$ cat src/rtl/if_fetch_unit.sv
// ---------------------------------------------------------------------------------------------
// if_fetch_unit
//
// Instruction-fetch stage sitting directly after the PC register. For every instruction it
// issues one read on an SRAM-like instruction bus (address phase, then data phase) and
// presents the fetched word, tagged with its PC, to the IF/ID boundary. The PC register only
// advances when an instruction is handed off (pc_en_o). A flush while a bus transaction is
// outstanding lets the transaction finish and throws the returned word away. A misaligned PC
// produces an address-error instruction without touching the bus.
//
// Parameters:
//   RESET_PC         value of inst_pc_o after reset
//   MAX_WAIT         bus-phase wait limit in cycles; only drives fetch_timeout_o
//
// Ports:
//   clk              clock
//   rst              synchronous active-high reset
//   pc_i             current PC from the PC register (sampled only in IDLE)
//   flush            pipeline flush; PC register loads the new PC on the same edge
//   stall_i          decode cannot accept an instruction this cycle
//   pc_en_o          advance enable to the PC register (combinational)
//   ibus_req_o       bus address-phase request
//   ibus_addr_o      bus address, word-aligned, stable while ibus_req_o=1
//   ibus_addr_ok_i   address phase accepted
//   ibus_data_ok_i   read data valid
//   ibus_rdata_i     read data
//   inst_valid_o     inst_o / inst_pc_o / inst_exc_adel_o are valid
//   inst_o           fetched instruction (0 when inst_exc_adel_o=1)
//   inst_pc_o        PC of inst_o
//   inst_exc_adel_o  address error on fetch
//   fetch_timeout_o  sticky: a bus phase waited MAX_WAIT cycles
// ---------------------------------------------------------------------------------------------
module if_fetch_unit #(
    parameter logic [31:0] RESET_PC = 32'hbfc00000,
    parameter int unsigned MAX_WAIT = 255
) (
    input  logic        clk,
    input  logic        rst,
    input  logic [31:0] pc_i,
    input  logic        flush,
    input  logic        stall_i,
    output logic        pc_en_o,
    output logic        ibus_req_o,
    output logic [31:0] ibus_addr_o,
    input  logic        ibus_addr_ok_i,
    input  logic        ibus_data_ok_i,
    input  logic [31:0] ibus_rdata_i,
    output logic        inst_valid_o,
    output logic [31:0] inst_o,
    output logic [31:0] inst_pc_o,
    output logic        inst_exc_adel_o,
    output logic        fetch_timeout_o
);

    localparam int unsigned    CntW   = (MAX_WAIT < 2) ? 1 : $clog2(MAX_WAIT + 1);
    localparam logic [CntW-1:0] MaxCnt = CntW'(MAX_WAIT);

    typedef enum logic [1:0] {
        StIdle,
        StAddr,
        StData,
        StHold
    } state_e;

    state_e          state_q, state_d;
    logic            drop_q, drop_d;
    logic [31:0]     addr_q, addr_d;
    logic            inst_valid_q, inst_valid_d;
    logic [31:0]     inst_q, inst_d;
    logic [31:0]     inst_pc_q, inst_pc_d;
    logic            exc_q, exc_d;
    logic [CntW-1:0] wait_cnt_q, wait_cnt_d;
    logic            timeout_q, timeout_d;
    logic            bus_busy;

    // ---------------------------------------------------------------------------------------
    // Outputs
    // ---------------------------------------------------------------------------------------
    assign ibus_req_o      = (state_q == StAddr);
    assign ibus_addr_o     = addr_q;
    assign inst_valid_o    = inst_valid_q;
    assign inst_o          = inst_q;
    assign inst_pc_o       = inst_pc_q;
    assign inst_exc_adel_o = exc_q;
    assign fetch_timeout_o = timeout_q;

    // Handoff: flush always wins over a pending handoff.
    assign pc_en_o = inst_valid_q & ~stall_i & ~flush;

    assign bus_busy = (state_q == StAddr) || (state_q == StData);

    // ---------------------------------------------------------------------------------------
    // Next-state logic
    // ---------------------------------------------------------------------------------------
    always_comb begin
        state_d      = state_q;
        drop_d       = drop_q;
        addr_d       = addr_q;
        inst_valid_d = inst_valid_q;
        inst_d       = inst_q;
        inst_pc_d    = inst_pc_q;
        exc_d        = exc_q;

        unique case (state_q)
            StIdle: begin
                // On flush the PC register is loading the new target this edge; pc_i is
                // only meaningful again next cycle.
                if (!flush) begin
                    if (pc_i[1:0] != 2'b00) begin
                        state_d      = StHold;
                        inst_valid_d = 1'b1;
                        inst_d       = 32'h0;
                        inst_pc_d    = pc_i;
                        exc_d        = 1'b1;
                    end else begin
                        // addr_q doubles as the latched PC of the instruction in flight.
                        addr_d  = pc_i;
                        state_d = StAddr;
                    end
                end
            end

            StAddr: begin
                // The request is never withdrawn; a flush only marks the result for discard.
                if (flush) begin
                    drop_d = 1'b1;
                end
                if (ibus_addr_ok_i) begin
                    state_d = StData;
                end
            end

            StData: begin
                if (ibus_data_ok_i) begin
                    if (drop_q || flush) begin
                        drop_d  = 1'b0;
                        state_d = StIdle;
                    end else begin
                        state_d      = StHold;
                        inst_valid_d = 1'b1;
                        inst_d       = ibus_rdata_i;
                        inst_pc_d    = addr_q;
                        exc_d        = 1'b0;
                    end
                end else if (flush) begin
                    drop_d = 1'b1;
                end
            end

            StHold: begin
                if (flush || pc_en_o) begin
                    inst_valid_d = 1'b0;
                    state_d      = StIdle;
                end
            end

            default: begin
                state_d = StIdle;
            end
        endcase
    end

    // ---------------------------------------------------------------------------------------
    // Bus wait counter: counts cycles spent in one bus phase, restarts on every state change
    // ---------------------------------------------------------------------------------------
    always_comb begin
        wait_cnt_d = wait_cnt_q;
        if (state_d != state_q) begin
            wait_cnt_d = '0;
        end else if (bus_busy && (wait_cnt_q != MaxCnt)) begin
            wait_cnt_d = wait_cnt_q + CntW'(1);
        end
        timeout_d = timeout_q | (wait_cnt_q == MaxCnt);
    end

    // ---------------------------------------------------------------------------------------
    // State registers
    // ---------------------------------------------------------------------------------------
    always_ff @(posedge clk) begin
        if (rst) begin
            state_q      <= StIdle;
            drop_q       <= 1'b0;
            addr_q       <= 32'h0;
            inst_valid_q <= 1'b0;
            inst_q       <= 32'h0;
            inst_pc_q    <= RESET_PC;
            exc_q        <= 1'b0;
            wait_cnt_q   <= '0;
            timeout_q    <= 1'b0;
        end else begin
            state_q      <= state_d;
            drop_q       <= drop_d;
            addr_q       <= addr_d;
            inst_valid_q <= inst_valid_d;
            inst_q       <= inst_d;
            inst_pc_q    <= inst_pc_d;
            exc_q        <= exc_d;
            wait_cnt_q   <= wait_cnt_d;
            timeout_q    <= timeout_d;
        end
    end

endmodule

$ cat config.mk
export PLATFORM = asap7
export DESIGN_NAME = if_fetch_unit
export DESIGN_NICKNAME = d
export VERILOG_FILES = /design/src/rtl/if_fetch_unit.sv
export SDC_FILE = /design/constraint.sdc
export NUM_CORES = 1
export LEC_CHECK = 0
export BUFFER_PORTS_ARGS = -buffer_cell BUFx2_ASAP7_75t_R
export CORE_AREA = 1 1 13.1 13.3
export CORNER = WC
export DETAILED_ROUTE_END_ITERATION = 8
export DIE_AREA = 0 0 14.1 14.3
export GPL_ROUTABILITY_DRIVEN = 1
export PLACE_DENSITY = 0.82
export SLEW_MARGIN = 20
export SYNTH_ARGS = -nofsm -noshare
export SYNTH_HDL_FRONTEND = slang
export SYNTH_SLANG_ARGS = --single-unit
$ cat constraint.sdc
# times in ps, capacitances in fF
create_clock -name clk -period 520 [get_ports clk]
set_input_delay 52 -clock clk [delete_from_list [all_inputs] [get_ports clk]]
set_output_delay 52 -clock clk [all_outputs]
set_load 1 [all_outputs]
; After elaboration in Yosys (flattened, before gate mapping)
; Index checks and enable logic that the tools add are counted.
[word_totals]
register_bits = 110
input_bits = 70
out_inout_bits = 101
word_cells = 72
ram_bits = 0
latch_bits = 0
n_memories = 0
rom_bits = 0
[classes]
mul = 0
div_mod_pow = 0
add_sub_neg = 1
shift = 0
reduce_logical = 14
n_bitwise = 6
n_eq_ne = 12
order_cmp = 0
n_mux = 30
[ops]
columns = cell, n
row1 = two-way mux 32 bit, 8
row2 = case mux 32 bit (2 select lines), 2
row3 = two-way mux 2 bit, 6
row4 = two-way mux 1 bit, 10
row5 = "inequality test 2 bit, second input constant", 5
row6 = "adder 8 x 1 -> 8 bit, second input constant", 1
row7 = "== test 8 bit, second input constant", 1
row8 = "inequality test 8 bit, second input constant", 1
row9 = case mux 2 bit (4 select lines), 1
row10 = AND reduction 6 bit, 1
row11 = nonzero test 2 bit, 3
row12 = AND reduction 5 bit, 1
row13 = "== test 2 bit, second input constant", 2
row14 = case mux 1 bit (2 select lines), 2
row15 = logical OR 1 bit, 3
row16 = "inequality test 3 x 2 -> 1 bit, second input constant", 1
row17 = inverter 1 bit, 3
row18 = case mux 1 bit (3 select lines), 1
row19 = AND reduction 3 bit, 1
row20 = nonzero test 3 bit, 1
row21 = AND 1 bit, 2
row22 = "== test 2 x 1 -> 1 bit, second input constant", 1
row23 = logical NOT 2 bit, 1
row24 = inequality test 2 bit, 1
row25 = other kinds (4), 4

; Depth between registers and ports, before layout
; Gate-level depths: netlist (run 1).
[logic_depth]
depth_word = 8
mapped_depth = 8
mapped_depth_nobuf = 5

; Least setup slack after synthesis (run 1)
; Ideal clock, no wire load.
[synth_timing]
path_kind = register to register
from = reg state_q[1]
to = reg addr_q[30], in the netlist ibus_addr_o[30]
slack_ps = 125.1
arrival_ps = 367.3
t_required_ps = 492.4
stages_incl_launch_ff = 9
synth_period_minus_slack_ps = 394.9
path_cell_list = DFFHQNx1 BUFx6f NAND2x1 OR4x1 BUFx3 BUFx3 NAND2x1 OA211x2 BUFx2
[synth_via]
elab_chain_cells = 2
[synth_lines]
columns = element, line
row1 = start: declaration, 65  ; state_e state_q, state_d;
row2 = start signal: assignment, 181  ; state_q <= StIdle;
row3 = start signal: assignment, 191  ; state_q <= state_d;
row4 = logical NOT 2 bit, 104  ; unique case (state_q)
row5 = AND reduction 3 bit (no source line), -
row6 = end signal: assignment, 193  ; addr_q <= addr_d;
row7 = end: declaration, 67  ; logic [31:0] addr_q, addr_d;
; Every way passes these cells.
; A chain may end at the register's enable or synchronous reset.

; Worst setup path after layout (run 1)
[layout_timing]
from = reg state_q[0]
to = reg inst_pc_q[9], in the netlist inst_pc_o[9]
[layout_via]
elab_chain_cells = 3
[layout_lines]
columns = element, line
row1 = == test 2 bit or logical NOT 2 bit (tied branches), 104
row2 = inequality test 2 bit (no source line) or nonzero test 2 bit (tied branches), -
row3 = AND reduction 5 bit (no source line), -
row4 = end signal: assignment, 196  ; inst_pc_q <= inst_pc_d;
row5 = end: declaration, 70  ; logic [31:0] inst_pc_q, inst_pc_d;
; Several ways; a longest one is shown, not always the timed one.

==> reports/metrics.yaml, run 1 <==
layout:
  antenna-diode-count: 0
  area_delta_synth_final_pct: 20.9
  final_layout_net_count: 866
  final_layout_size_suffix_gt1_share_pct: 50.1
  post-route-cell-area_sq_um: 93.8
floorplanning:
  die_span_in_y_um: 14.3
  effective_utilization_at_floorplan_pct: 53.0
  io_pins: 171
  placementRows: 45
  die_area_sq_um: 202
  die-width_um: 14.1
  design.core.area_sq_um: 146
sta:
  final_count_of_pins_violating_max_slew: 0
  finalSetupViolations: 0
  unrepaired_setup_endpoints_after_global_routing: "no"
  achievable-frequency_ghz: 2.04
  final_period_minus_worst_setup_slack_ps: 489
  finalWorstSetupSlack_ps: 30.7
  portion_of_the_clock_cycle_consumed_by_the_worst_path_in_the_final_layout_pct: 94.1
  tightestPinTransition_ps: 195
  hold_viol: 0
  clock-skew-final_ps: 7.96
  setup_tns_ps: 0
  max-slew-margin-rel_pct: 39.1
global_routing:
  grt_max_degree: 63
  via_count_of_the_first_global_routing_pass: 5612
  groute.usage.overall_pct: 9.91
  first_pass_grt_wire_length_um: 2620
  grt.overflow.total: 0
worst_setup_path:
  startpoint: "state_q[0]$_SDFF_PP0_"
  crit_path_start_kind: "register"
  critPathArrivalTime_ps: 560
  slowest_delay_ps: 111
  crit_chain: "BUFx3 -> NAND2x1 -> AOI21x1 -> BUFx2 -> OA211x2 -> AOI211x1"
  timing_worst_setup_path_type: "reg2reg"
  critical_path.reg2reg.startpoint: "state_q[0]$_SDFF_PP0_"
  path_buf_inv: 2
  crit_path_top_delay_cell: "DFFHQNx1_ASAP7_75t_R"
  crit_required_ps: 591
  critical-path-top-delay-family: "compound AO/OA/AOI/OAI gates"
  reg2reg_setup_slack_ps: 31
  setup.worst_path.end_class: "register"
  worst-path-max-fanout: 29
routing:
  first_pass_iters: 4
  remaining_drc_errors: 0
  drt_first_iter_violations: 139
  final_wl_um: 1690
  vias_per_cell: 6.66
  wl_per_instance_um: 1.90
  postRouteAntennaNets: 0
  vias: 5931
place:
  post-dp-hpwl_um: 1190
  gp_routability_congestion: 0.577
  numPortBuffers: 170
  dpl-instance-area_sq_um: 88.2
  preCtsSetupSlack_ps: 42.0
synthesis:
  synth_area_leaders: "DFFHQNx1_ASAP7_75t_R, OA211x2_ASAP7_75t_R, NAND2x1_ASAP7_75t_R, BUFx2_ASAP7_75t_R, INVx1_ASAP7_75t_R"
  synth_sequential_area_ratio_pct: 41.3
  mappedNetlistArea_sq_um: 77.6
  register_bit_total_from_synthesis: 110
  async_reset_ff_share_pct: 0
  synth_nets: 701
  synthesis.area_per_instance_sq_um: 0.123
  ys_dominant_reg_cell: "DFFHQNx1_ASAP7_75t_R"
  adder_cell_area_share_of_the_yosys_netlist_pct: 0
  synth.yosys.warnings: 1
  yosys.area.top_type: "DFFHQNx1_ASAP7_75t_R"
  netlist-cell-type-count: 26
  synth_simple_gate_area_share_pct: 20.8
  synth-compound-area-share_pct: 22.9
  synth-xor-area-share_pct: 1.45
  synth_top_cell_area_share_pct: 41.3
  synth_common_cells: "DFFHQNx1_ASAP7_75t_R, INVx1_ASAP7_75t_R, BUFx2_ASAP7_75t_R, OA211x2_ASAP7_75t_R, NAND2x1_ASAP7_75t_R"
  combinational_family_with_the_most_area_after_synthesis: "compound AO/OA/AOI/OAI gates"
  synth_cells: 631
clocking:
  cts-root-buf: "BUFx4_ASAP7_75t_R"
  cts-buffers-inserted: 9
  cts.sink_count: 110
  tritoncts: "done"
  post_cts.resized_instances: 0
  clk_transition_reported_paths_ps: 47
  clock_latency_ps: 97
  htree_num_levels: 3
  cts-root-to-sink-buffers: 2
run_status:
  result_of_the_run: "completed"
power_and_ir_drop:
  p_total_w: 0.000506
  power_density_mw_per_mm2: 5400
  vdd.ir_drop.worst_uv: 2300
  p_leak_nw: 1230
worst_hold_path:
  hold_path.class: "in2reg"
  hold_path_startpoint: "ibus_rdata_i[10]"
flow_run:
  max_cap_viol_count: 0
## metrics by stage
| step | std cells | hold WS (ps) | utilization, % |
|---|---|---|---|
| floorplan | 631 | 82.5 | - |
| global placement | 829 | 85.4 | 60.3 |
| detailed placement | 829 | 85.0 | 60.3 |
| CTS | 869 | 0.0466 | 63.0 |
| global route | 890 | 0.163 | 64.1 |
| finish | 890 | 5.33 | 64.1 |
## cell usage in the layout, fill, tap and decap left out, drive strengths merged, types with 2 or more instances in the layout
cell | netlist | routed
AOI21 | 2 | 2
AOI211 | 23 | 23
AO221 | 2 | 2
OR5 | 2 | 2
OA21 | 37 | 37
BUF | 75 | 242
DFFHQN | 110 | 110
AO21 | 13 | 13
XNOR2 | 3 | 3
OA211 | 65 | 65
NAND2 | 63 | 63
AND4 | 3 | 3
AND2 | 45 | 45
INV | 110 | 111
NOR2 | 6 | 6
OR4 | 2 | 2
AND3 | 41 | 41
XOR2 | 4 | 4
OR3 | 18 | 18
OAI21 | 5 | 5
## where the power goes
group          internal, W  switching [W]  leakage (nW)
registers         0.000227      0.0000117           296
clock network    0.0000536      0.0000634          36.4
logic            0.0000743      0.0000748           898
## worst min-delay path, stage by stage
cell and delay [ps]:
BUFx2_ASAP7_75t_R 23, AND3x1_ASAP7_75t_R 20, OA21x2_ASAP7_75t_R 34
## sequential cells by signal, summed over array words and instances (netlist names)
name and cells:
state_q 2, inst_valid_o 1, inst_o 32, wait_cnt_q 8, inst_pc_o 32, drop_q 1
fetch_timeout_o 1, inst_exc_adel_o 1, ibus_addr_o 32
## what timing repair did
item,4_1_cts,5_1_grt
setup endpoints to repair,0,0
hold endpoints to repair,25,21
hold buffers,25,21
setup buffers,0,0
## worst paths after layout
check | to | cells after the start
worst max-delay path | inst_pc_o[9]$_SDFFE_PP0P_ | 6
worst min-delay path | inst_o[10]$_SDFFE_PP0P_ | 3
worst max register to register | inst_pc_o[9]$_SDFFE_PP0P_ | 6
worst min register to register | inst_pc_o[12]$_SDFFE_PP0P_ | 1
## final cells by class
cell class	count	area, sq um
timing repair buffer	229	17.0
inverter	110	4.83
multi-input combinational	336	35.1
clock inverter	2	0.423
clock buffer	13	1.79
fill	693	52.5
sequential	110	32.1
tap	90	2.62
## per-layer routing
metal	vias up	routed length [um]	global-route usage [%]	share of wire [%]
M7	-	0	0	0
M6	0	0	0	0
M5	2	81	4.08	4.8
M4	84	200	3.51	12
M3	380	792	18.9	47
M2	3108	620	22.0	37
M1	2357	-	-	-
## logic make-up (layout without fill, tap and decap cells)
| kind of cell | count (synthesis) | in the layout |
|---|---|---|
| compound gates | 148 | 148 |
| xor+xnor | 7 | 7 |
| buf+inv | 185 | 354 |
| flops | 110 | 110 |
| simple gates | 181 | 181 |
(Power assumes the default switching activity.)
==> run 2, diff against run 1 <==
--- a/config.mk
+++ b/config.mk
@@ -6,12 +6,12 @@
 export NUM_CORES = 1
 export LEC_CHECK = 0
 export BUFFER_PORTS_ARGS = -buffer_cell BUFx2_ASAP7_75t_R
-export CORE_AREA = 1 1 13.1 13.3
+export CORE_AREA = 1 1 13.9 14.1
 export CORNER = WC
 export DETAILED_ROUTE_END_ITERATION = 8
-export DIE_AREA = 0 0 14.1 14.3
+export DIE_AREA = 0 0 14.9 15.1
 export GPL_ROUTABILITY_DRIVEN = 1
-export PLACE_DENSITY = 0.82
+export PLACE_DENSITY = 0.76
 export SLEW_MARGIN = 20
 export SYNTH_ARGS = -nofsm -noshare
 export SYNTH_HDL_FRONTEND = slang
==> constraint.sdc (replaced) <==
# times in ps, capacitances in fF
create_clock -name clk -period 440 [get_ports clk]
set_input_delay 44 -clock clk [delete_from_list [all_inputs] [get_ports clk]]
set_output_delay 44 -clock clk [all_outputs]
set_load 1 [all_outputs]
==> run 2 against run 1 <==
  * Wire length rose by 4.9%
  * Critical endpoint is now inst_pc_o[10]$_SDFFE_PP0P_
  * Cell count rose by 2.9%
  * Total power up 20%
  * Critical path depth is the same
  * Clock power rose by 22%
  * Sequential power grew 18%
  * Core utilization fell by 6.5 points
  * Flip-flop and latch count did not move
  * Sequential share of layout area is 0.74 points lower
  * Largest cell class unchanged
==> reports/metrics.yaml, run 2 (synthesized netlist as in run 1, its figures left out) <==
run_status:
  result_of_the_run: "completed"  # unchanged
worst_setup_path:
  register_to_register_path_depth: 6  # unchanged
  setup.worst_path.end_class: "register"  # unchanged
  critPathArrivalTime_ps: 508  # was 560 ps
  critical_path.reg2reg.startpoint: "state_q[0]$_SDFF_PP0_"  # unchanged
  reg2reg_setup_slack_ps: 7  # was 31 ps
  r2r-end: "inst_pc_o[10]$_SDFFE_PP0P_"  # was inst_pc_o[9]$_SDFFE_PP0P_
  startpoint: "state_q[0]$_SDFF_PP0_"  # unchanged
  crit_required_ps: 515  # was 591 ps
  worstSetupEndpoint: "inst_pc_o[10]$_SDFFE_PP0P_"  # was inst_pc_o[9]$_SDFFE_PP0P_
  crit_path_start_kind: "register"  # unchanged
  timing_worst_setup_path_type: "reg2reg"  # unchanged
  worst-path-max-fanout: 30  # was 29
routing:
  vias_per_cell: 6.66  # about the same
  first_pass_iters: 4  # unchanged
  vias: 6102  # was 5,931
  final_wl_um: 1780  # was 1690 um
  drt_first_iter_violations: 167  # was 139
  remaining_drc_errors: 0  # unchanged
  wl_per_instance_um: 1.94  # was 1.90 um
  postRouteAntennaNets: 0  # unchanged
layout:
  area_of_combinational_cells_with_multiple_inputs_sq_um: 35.1  # unchanged
  final_cell_count_no_fill: 916  # was 890
  seq_area_sq_um: 32.1  # about the same
  final_layout_net_count: 885  # was 866
  final_common_cell: "BUFx2_ASAP7_75t_R"  # unchanged
  post-route-cell-area_sq_um: 95.9  # was 93.8 sq um
  most-common-layout-cells: "BUFx2_ASAP7_75t_R, INVx1_ASAP7_75t_R, DFFHQNx1_ASAP7_75t_R"  # was BUFx2_ASAP7_75t_R, DFFHQNx1_ASAP7_75t_R, INVx1_ASAP7_75t_R
  final_layout_size_suffix_gt1_share_pct: 51.5  # was 50.1%
  area_delta_synth_final_pct: 23.6  # was 20.9%
  antenna-diode-count: 0  # unchanged
  fill_cells: 830  # was 693
floorplanning:
  die-width_um: 14.9  # was 14.1 um
  design.core.area_sq_um: 167  # was 146 sq um
  die_span_in_y_um: 15.1  # was 14.3 um
  io_pins: 171  # unchanged
  effective_utilization_at_floorplan_pct: 46.6  # was 53.0%
  die_area_sq_um: 225  # was 202 sq um
  placementRows: 48  # was 45
clocking:
  tritoncts: "done"  # unchanged
  cts.repair_timing.setup_buffer_count: 0  # unchanged
  cts-root-to-sink-buffers: 2  # unchanged
  clock_latency_ps: 101  # was 97 ps
  clk_transition_reported_paths_ps: 52  # was 47 ps
  cts-root-buf: "BUFx4_ASAP7_75t_R"  # unchanged
  htree_num_levels: 3  # unchanged
  cts.sink_count: 110  # unchanged
  cts-buffers-inserted: 9  # unchanged
place:
  place_inst: 838  # was 829
  post-dp-hpwl_um: 1230  # was 1190 um
  gp_routability_congestion: 0.566  # was 0.577
  numPortBuffers: 170  # unchanged
  dpl-instance-area_sq_um: 88.7  # was 88.2 sq um
sta:
  clock-skew-final_ps: 8.84  # was 7.96 ps
  final_count_of_pins_violating_max_slew: 0  # unchanged
  portion_of_the_clock_cycle_consumed_by_the_worst_path_in_the_final_layout_pct: 98.5  # was 94.1%
  setup_tns_ps: 0  # unchanged
  finalSetupViolations: 0  # unchanged
  achievable-frequency_ghz: 2.31  # was 2.04 GHz
  final_period_minus_worst_setup_slack_ps: 433  # was 489 ps
  max-slew-margin-rel_pct: 39.4  # was 39.1%
  unrepaired_setup_endpoints_after_global_routing: "yes"  # was no
  hold_viol: 0  # unchanged
  fin_worst_hold_slack_ps: 8.35  # was 5.33 ps
  tightestPinTransition_ps: 194  # was 195 ps
power_and_ir_drop:
  power_density_mw_per_mm2: 6330  # was 5400 mW/mm^2
  p_leak_nw: 1250  # was 1230 nW
  vdd.ir_drop.worst_uv: 2270  # was 2300 uV
  p_total_w: 0.000607  # was 0.000506 W
worst_hold_path:
  hold_path.class: "in2reg"  # unchanged
global_routing:
  grt.overflow.total: 0  # unchanged
  via_count_of_the_first_global_routing_pass: 5856  # was 5,612
  groute.usage.overall_pct: 9.62  # was 9.91%
  grt_max_degree: 51  # was 63
  first_pass_grt_wire_length_um: 2830  # was 2620 um
flow_run:
  max_cap_viol_count: 0  # unchanged
==> run 2: how the worst min path moves through the flow <==
stage / startpoint / endpoint / slack, ps / depth (start not counted)
after floorplan: ibus_rdata_i[0] / inst_o[0]$_SDFFE_PP0P_ / 80 / 2
after global placement: inst_pc_o[11]$_SDFFE_PP0P_ / inst_pc_o[11]$_SDFFE_PP0P_ / 86 / 1
after detailed placement: inst_pc_o[14]$_SDFFE_PP0P_ / inst_pc_o[14]$_SDFFE_PP0P_ / 85 / 1
after CTS: pc_i[1] / inst_pc_o[1]$_SDFFE_PP0P_ / 6 / 4
after global routing: pc_i[1] / inst_pc_o[1]$_SDFFE_PP0P_ / 4 / 4
final: pc_i[1] / inst_pc_o[1]$_SDFFE_PP0P_ / 8 / 4
==> run 2: layout make-up <==
cell class | instances | area share (%)
clock buffers | 10 | 1.41
clock inverters | 6 | 1.31
inverters | 110 | 5.03
multi-input cells | 336 | 36.6
flip-flops and latches | 110 | 33.5
well taps | 96 | 2.92
repair buffers | 248 | 19.3
==> run 2: metal layers <==
metal  wire (um)  GRT usage, %  up-vias
M1             -             -     2396
M2           693          22.1     3191
M3           819          18.5      433
M4           194          3.00       82
M5            69          3.34        0
M6             0             0        0
M7             0             0        -
==> run 2: stage by stage <==
stage	util (%)	worst slack (ps)
after floorplan	-	45.1
after global placement	53.3	26.9
after detailed placement	53.3	17.9
after CTS	57.6	5.45
after global routing	57.6	-5.32
final	57.6	6.53
==> run 2: worst max-delay path, stage by stage, from the launching register on <==
cell                  delay [ps]
DFFHQNx1_ASAP7_75t_R         113
INVx1_ASAP7_75t_R             43
OR3x1_ASAP7_75t_R             52
AOI21x1_ASAP7_75t_R           25
BUFx3_ASAP7_75t_R             57
OA211x2_ASAP7_75t_R           83
AOI211x1_ASAP7_75t_R          24
==> run 2: repair_timing <==
item / 4_1_cts / 5_1_grt
resized for setup: 0 / 1
hold endpoints to repair: 63 / 0
setup endpoints to repair: 0 / 40
hold buffers: 62 / 0
==> run 2: power by group <==
group	total (W)	leakage [nW]	internal (W)	switching, W
sequential	0.000283	296	0.000268	0.0000139
combinational	0.000182	920	0.0000905	0.0000901
clock	0.000143	37.3	0.0000558	0.0000868
==> run 3, diff against run 2 <==
--- a/config.mk
+++ b/config.mk
@@ -5,13 +5,14 @@
 export SDC_FILE = /design/constraint.sdc
 export NUM_CORES = 1
 export LEC_CHECK = 0
+export ABC_AREA = 1
 export BUFFER_PORTS_ARGS = -buffer_cell BUFx2_ASAP7_75t_R
-export CORE_AREA = 1 1 13.9 14.1
+export CORE_AREA = 1 1 14 14.2
 export CORNER = WC
 export DETAILED_ROUTE_END_ITERATION = 8
-export DIE_AREA = 0 0 14.9 15.1
+export DIE_AREA = 0 0 15 15.2
 export GPL_ROUTABILITY_DRIVEN = 1
-export PLACE_DENSITY = 0.76
+export PLACE_DENSITY = 0.77
 export SLEW_MARGIN = 20
 export SYNTH_ARGS = -nofsm -noshare
 export SYNTH_HDL_FRONTEND = slang
==> run 3 against run 2 <==
  * Global-route usage decreased by 0.64 points
  * First-iteration DRC count decreased by 9.0%
  * Critical path type unchanged
  * Total power increased by 23%
  * Largest cell class unchanged
  * Critical endpoint is now wait_cnt_q[0]$_SDFFE_PP0P_
  * Sequential power increased by 11%
  * Flip-flop and latch count unchanged
  * Count of clock-buffer cells in the layout increased by 3
  * Clock skew decreased by 1.1 ps
==> reports/metrics.yaml, run 3 <==
worst_setup_path:
  timing_worst_setup_path_type: "reg2reg"  # unchanged
  crit_required_ps: 516  # was 515 ps
  worst-path-max-fanout: 8  # was 30
  setup.worst_path.end_class: "register"  # unchanged
  critical-path-top-delay-family: "flip-flops"  # was compound AO/OA/AOI/OAI gates
  crit_chain: "BUFx3 -> NOR2x1 -> INVx1 -> OAI21x1 -> OAI21x1 -> XOR2x2 -> NAND2x2 -> AOI21x1"  # was INVx1 -> OR3x1 -> AOI21x1 -> BUFx3 -> OA211x2 -> AOI211x1
  crit_top_cell: "OAI21x1_ASAP7_75t_R"
  crit_path_start_kind: "register"  # unchanged
  slowest_delay_ps: 122  # was 113 ps
  path_buf_inv: 2  # unchanged
  crit_path_top_delay_cell: "DFFHQNx1_ASAP7_75t_R"  # unchanged
  reg2reg_setup_slack_ps: 13  # was 7 ps
  critPathArrivalTime_ps: 503  # was 508 ps
sta:
  achievable-frequency_ghz: 2.34  # was 2.31 GHz
  final_period_minus_worst_setup_slack_ps: 427  # was 433 ps
  finalSetupViolations: 0  # unchanged
  portion_of_the_clock_cycle_consumed_by_the_worst_path_in_the_final_layout_pct: 97.1  # was 98.5%
  finalWorstSetupSlack_ps: 12.7  # was 6.53 ps
  hold_viol: 0  # unchanged
  max-slew-margin-rel_pct: 30.2  # was 39.4%
  clock-skew-final_ps: 7.70  # was 8.84 ps
  final_count_of_pins_violating_max_slew: 0  # unchanged
  tightestPinTransition_ps: 223  # was 194 ps
routing:
  remaining_drc_errors: 0  # unchanged
  wl_per_instance_um: 1.69  # was 1.94 um
  vias: 6096  # was 6,102
  final_wl_um: 1660  # was 1780 um
  first_pass_iters: 4  # unchanged
  vias_per_cell: 6.21  # was 6.66
  postRouteAntennaNets: 0  # unchanged
  drt_first_iter_violations: 152  # was 167
place:
  numPortBuffers: 170  # unchanged
  preCtsSetupSlack_ps: 11.4  # was 17.9 ps
  gp_routability_congestion: 0.568  # was 0.566
  post-dp-hpwl_um: 1160  # was 1230 um
  place_inst: 897  # was 838
  dpl-instance-area_sq_um: 91.8  # was 88.7 sq um
layout:
  antenna-diode-count: 0  # unchanged
  area_delta_synth_final_pct: 24.2  # was 23.6%
  most-common-layout-cells: "BUFx2_ASAP7_75t_R, NAND2x1_ASAP7_75t_R, INVx1_ASAP7_75t_R"  # was BUFx2_ASAP7_75t_R, INVx1_ASAP7_75t_R, DFFHQNx1_ASAP7_75t_R
  final_common_cell: "BUFx2_ASAP7_75t_R"  # unchanged
  post-route-cell-area_sq_um: 99.9  # was 95.9 sq um
  final_cell_count_no_fill: 981  # was 916
  final_layout_size_suffix_gt1_share_pct: 39.5  # was 51.5%
  final_layout_net_count: 950  # was 885
  fill_cells: 914  # was 830
clocking:
  cts-root-to-sink-buffers: 2  # unchanged
  clock_latency_ps: 100  # was 101 ps
  cts.sink_count: 110  # unchanged
  htree_num_levels: 3  # unchanged
  clk_transition_reported_paths_ps: 49  # was 52 ps
  cts-root-buf: "BUFx4_ASAP7_75t_R"  # unchanged
  tritoncts: "done"  # unchanged
  cts-buffers-inserted: 9  # unchanged
power_and_ir_drop:
  p_leak_nw: 1180  # was 1250 nW
  power_density_mw_per_mm2: 7450  # was 6330 mW/mm^2
  vdd.ir_drop.worst_uv: 2520  # was 2270 uV
floorplanning:
  effective_utilization_at_floorplan_pct: 47.9  # was 46.6%
  io_pins: 171  # unchanged
  placementRows: 48  # unchanged
  die-width_um: 15  # was 14.9 um
  design.core.area_sq_um: 168  # was 167 sq um
  die_span_in_y_um: 15.2  # was 15.1 um
  die_area_sq_um: 228  # was 225 sq um
global_routing:
  grt_max_degree: 52  # was 51
  first_pass_grt_wire_length_um: 2680  # was 2830 um
  via_count_of_the_first_global_routing_pass: 5760  # was 5,856
  grt.overflow.total: 0  # unchanged
  groute.usage.overall_pct: 8.98  # was 9.62%
synthesis:
  synth_nets: 754  # was 701
  synthesis.area_per_instance_sq_um: 0.118  # was 0.123 sq um
  post-synth-top-count-cell: "NAND2x1_ASAP7_75t_R"
  synth_common_cells: "NAND2x1_ASAP7_75t_R, INVx1_ASAP7_75t_R, DFFHQNx1_ASAP7_75t_R, AO21x1_ASAP7_75t_R, BUFx2_ASAP7_75t_R"  # was DFFHQNx1_ASAP7_75t_R, INVx1_ASAP7_75t_R, BUFx2_ASAP7_75t_R, OA211x2_ASAP7_75t_R, NAND2x1_ASAP7_75t_R
  synth_cells: 684  # was 631
  ys_dominant_reg_cell: "DFFHQNx1_ASAP7_75t_R"  # unchanged
  synth_sequential_area_ratio_pct: 39.9  # was 41.3%
  mappedNetlistArea_sq_um: 80.4  # was 77.6 sq um
  synth_area_leaders: "DFFHQNx1_ASAP7_75t_R, NAND2x1_ASAP7_75t_R, AO21x1_ASAP7_75t_R, INVx1_ASAP7_75t_R, BUFx2_ASAP7_75t_R"  # was DFFHQNx1_ASAP7_75t_R, OA211x2_ASAP7_75t_R, NAND2x1_ASAP7_75t_R, BUFx2_ASAP7_75t_R, INVx1_ASAP7_75t_R
  netlist-cell-type-count: 23  # was 26
  synth.yosys.warnings: 1  # unchanged
  synth_top_cell_area_share_pct: 39.9  # was 41.3%
  async_reset_ff_share_pct: 0  # unchanged
  register_bit_total_from_synthesis: 110  # unchanged
  yosys.area.top_type: "DFFHQNx1_ASAP7_75t_R"  # unchanged
flow_run:
  max_cap_viol_count: 0  # unchanged
worst_hold_path:
  hold_path.class: "in2reg"  # unchanged
run_status:
  result_of_the_run: "completed"  # unchanged
[run 3: changes by cell type in the layout (fill, tap and decap cells not counted), sizes merged, moves of 7 or more]
cell	delta
BUF	+13
AO21	+66
OA211	-35
OR3	-16
AND2	-42
NAND2	+70
NOR2	+7
AOI211	-23
OA21	-12
AOI21	+35
[run 3: path summary, 6_finish.rpt]
kind                              start                         end  cells past startpoint
max               state_q[0]$_SDFF_PP0_  wait_cnt_q[0]$_SDFFE_PP0P_                      8
min                                 rst      inst_o[2]$_SDFFE_PP0P_                      4
max reg2reg       state_q[0]$_SDFF_PP0_  wait_cnt_q[0]$_SDFFE_PP0P_                      8
min reg2reg  inst_pc_o[26]$_SDFFE_PP1P_  inst_pc_o[26]$_SDFFE_PP1P_                      2
[run 3: report_power, final]
group | internal (W) | leakage (nW) | total, W | switching (W)
Sequential | 0.000291 | 303 | 0.000314 | 0.0000222
Clock | 0.0000806 | 47.9 | 0.000165 | 0.0000841
Combinational | 0.000127 | 826 | 0.000265 | 0.000138
[run 3: metrics by stage]
| step | utilization, % | setup TNS, ps | hold WS (ps) | power (W) |
|---|---|---|---|---|
| 2_1_floorplan | - | 0 | 61.6 | 0.000521 |
| 4_1_cts | 59.4 | 0 | 9.49 | 0.000746 |
| 5_1_grt | 59.5 | -0.156 | 5.13 | 0.000771 |
| 3_3_place_gp | 54.6 | 0 | 96.3 | 0.000579 |
| 3_5_place_dp | 54.6 | 0 | 96.1 | 0.000581 |
| 6_report | 59.5 | 0 | 10.9 | 0.000744 |
[run 3: final cells by class]
type / count / area [sq um] / share of cell area, %
clock buffer: 13 / 2.11 / 2.12
clock inverter: 3 / 0.991 / 0.992
inverter: 119 / 5.34 / 5.34
multi-input combinational: 382 / 37.3 / 37.3
sequential: 110 / 32.1 / 32.1
tap: 96 / 2.80 / 2.80
timing repair buffer: 258 / 19.3 / 19.4
[run 3: tightest hold or removal path: stages]
cell                delay [ps]
BUFx2_ASAP7_75t_R           19
BUFx2_ASAP7_75t_R           27
INVx2_ASAP7_75t_R           20
AND3x1_ASAP7_75t_R          28
[run 3: kinds of logic (layout without fill, tap and decap cells)]
group / Yosys count / in the layout / share of synthesized area (%)
AND/OR/NAND/NOR: 196 / 196 / 22.3
AO/OA/AOI/OAI: 180 / 180 / 22.8
flip-flops: 110 / 110 / 39.9
buffers and inverters: 192 / 393 / 13.8
XOR/XNOR: 6 / 6 / 1.20
[run 3: per-layer routing]
layer  wire length, um  share of wire [%]  global-route usage [%]
M7                   0                  0                       0
M6                   0                  0                       0
M5                  70                4.2                    2.93
M4                 159                9.6                    3.11
M3                 753                 45                    17.2
M2                 673                 41                    20.7
[run 3: timing repair]
action | in CTS | in global routing
endpoints found under the hold margin | 89 | 0
hold buffers | 67 | 0
gates resized for setup | 0 | 5
setup endpoints to repair | 0 | 44
setup buffers | 0 | 1
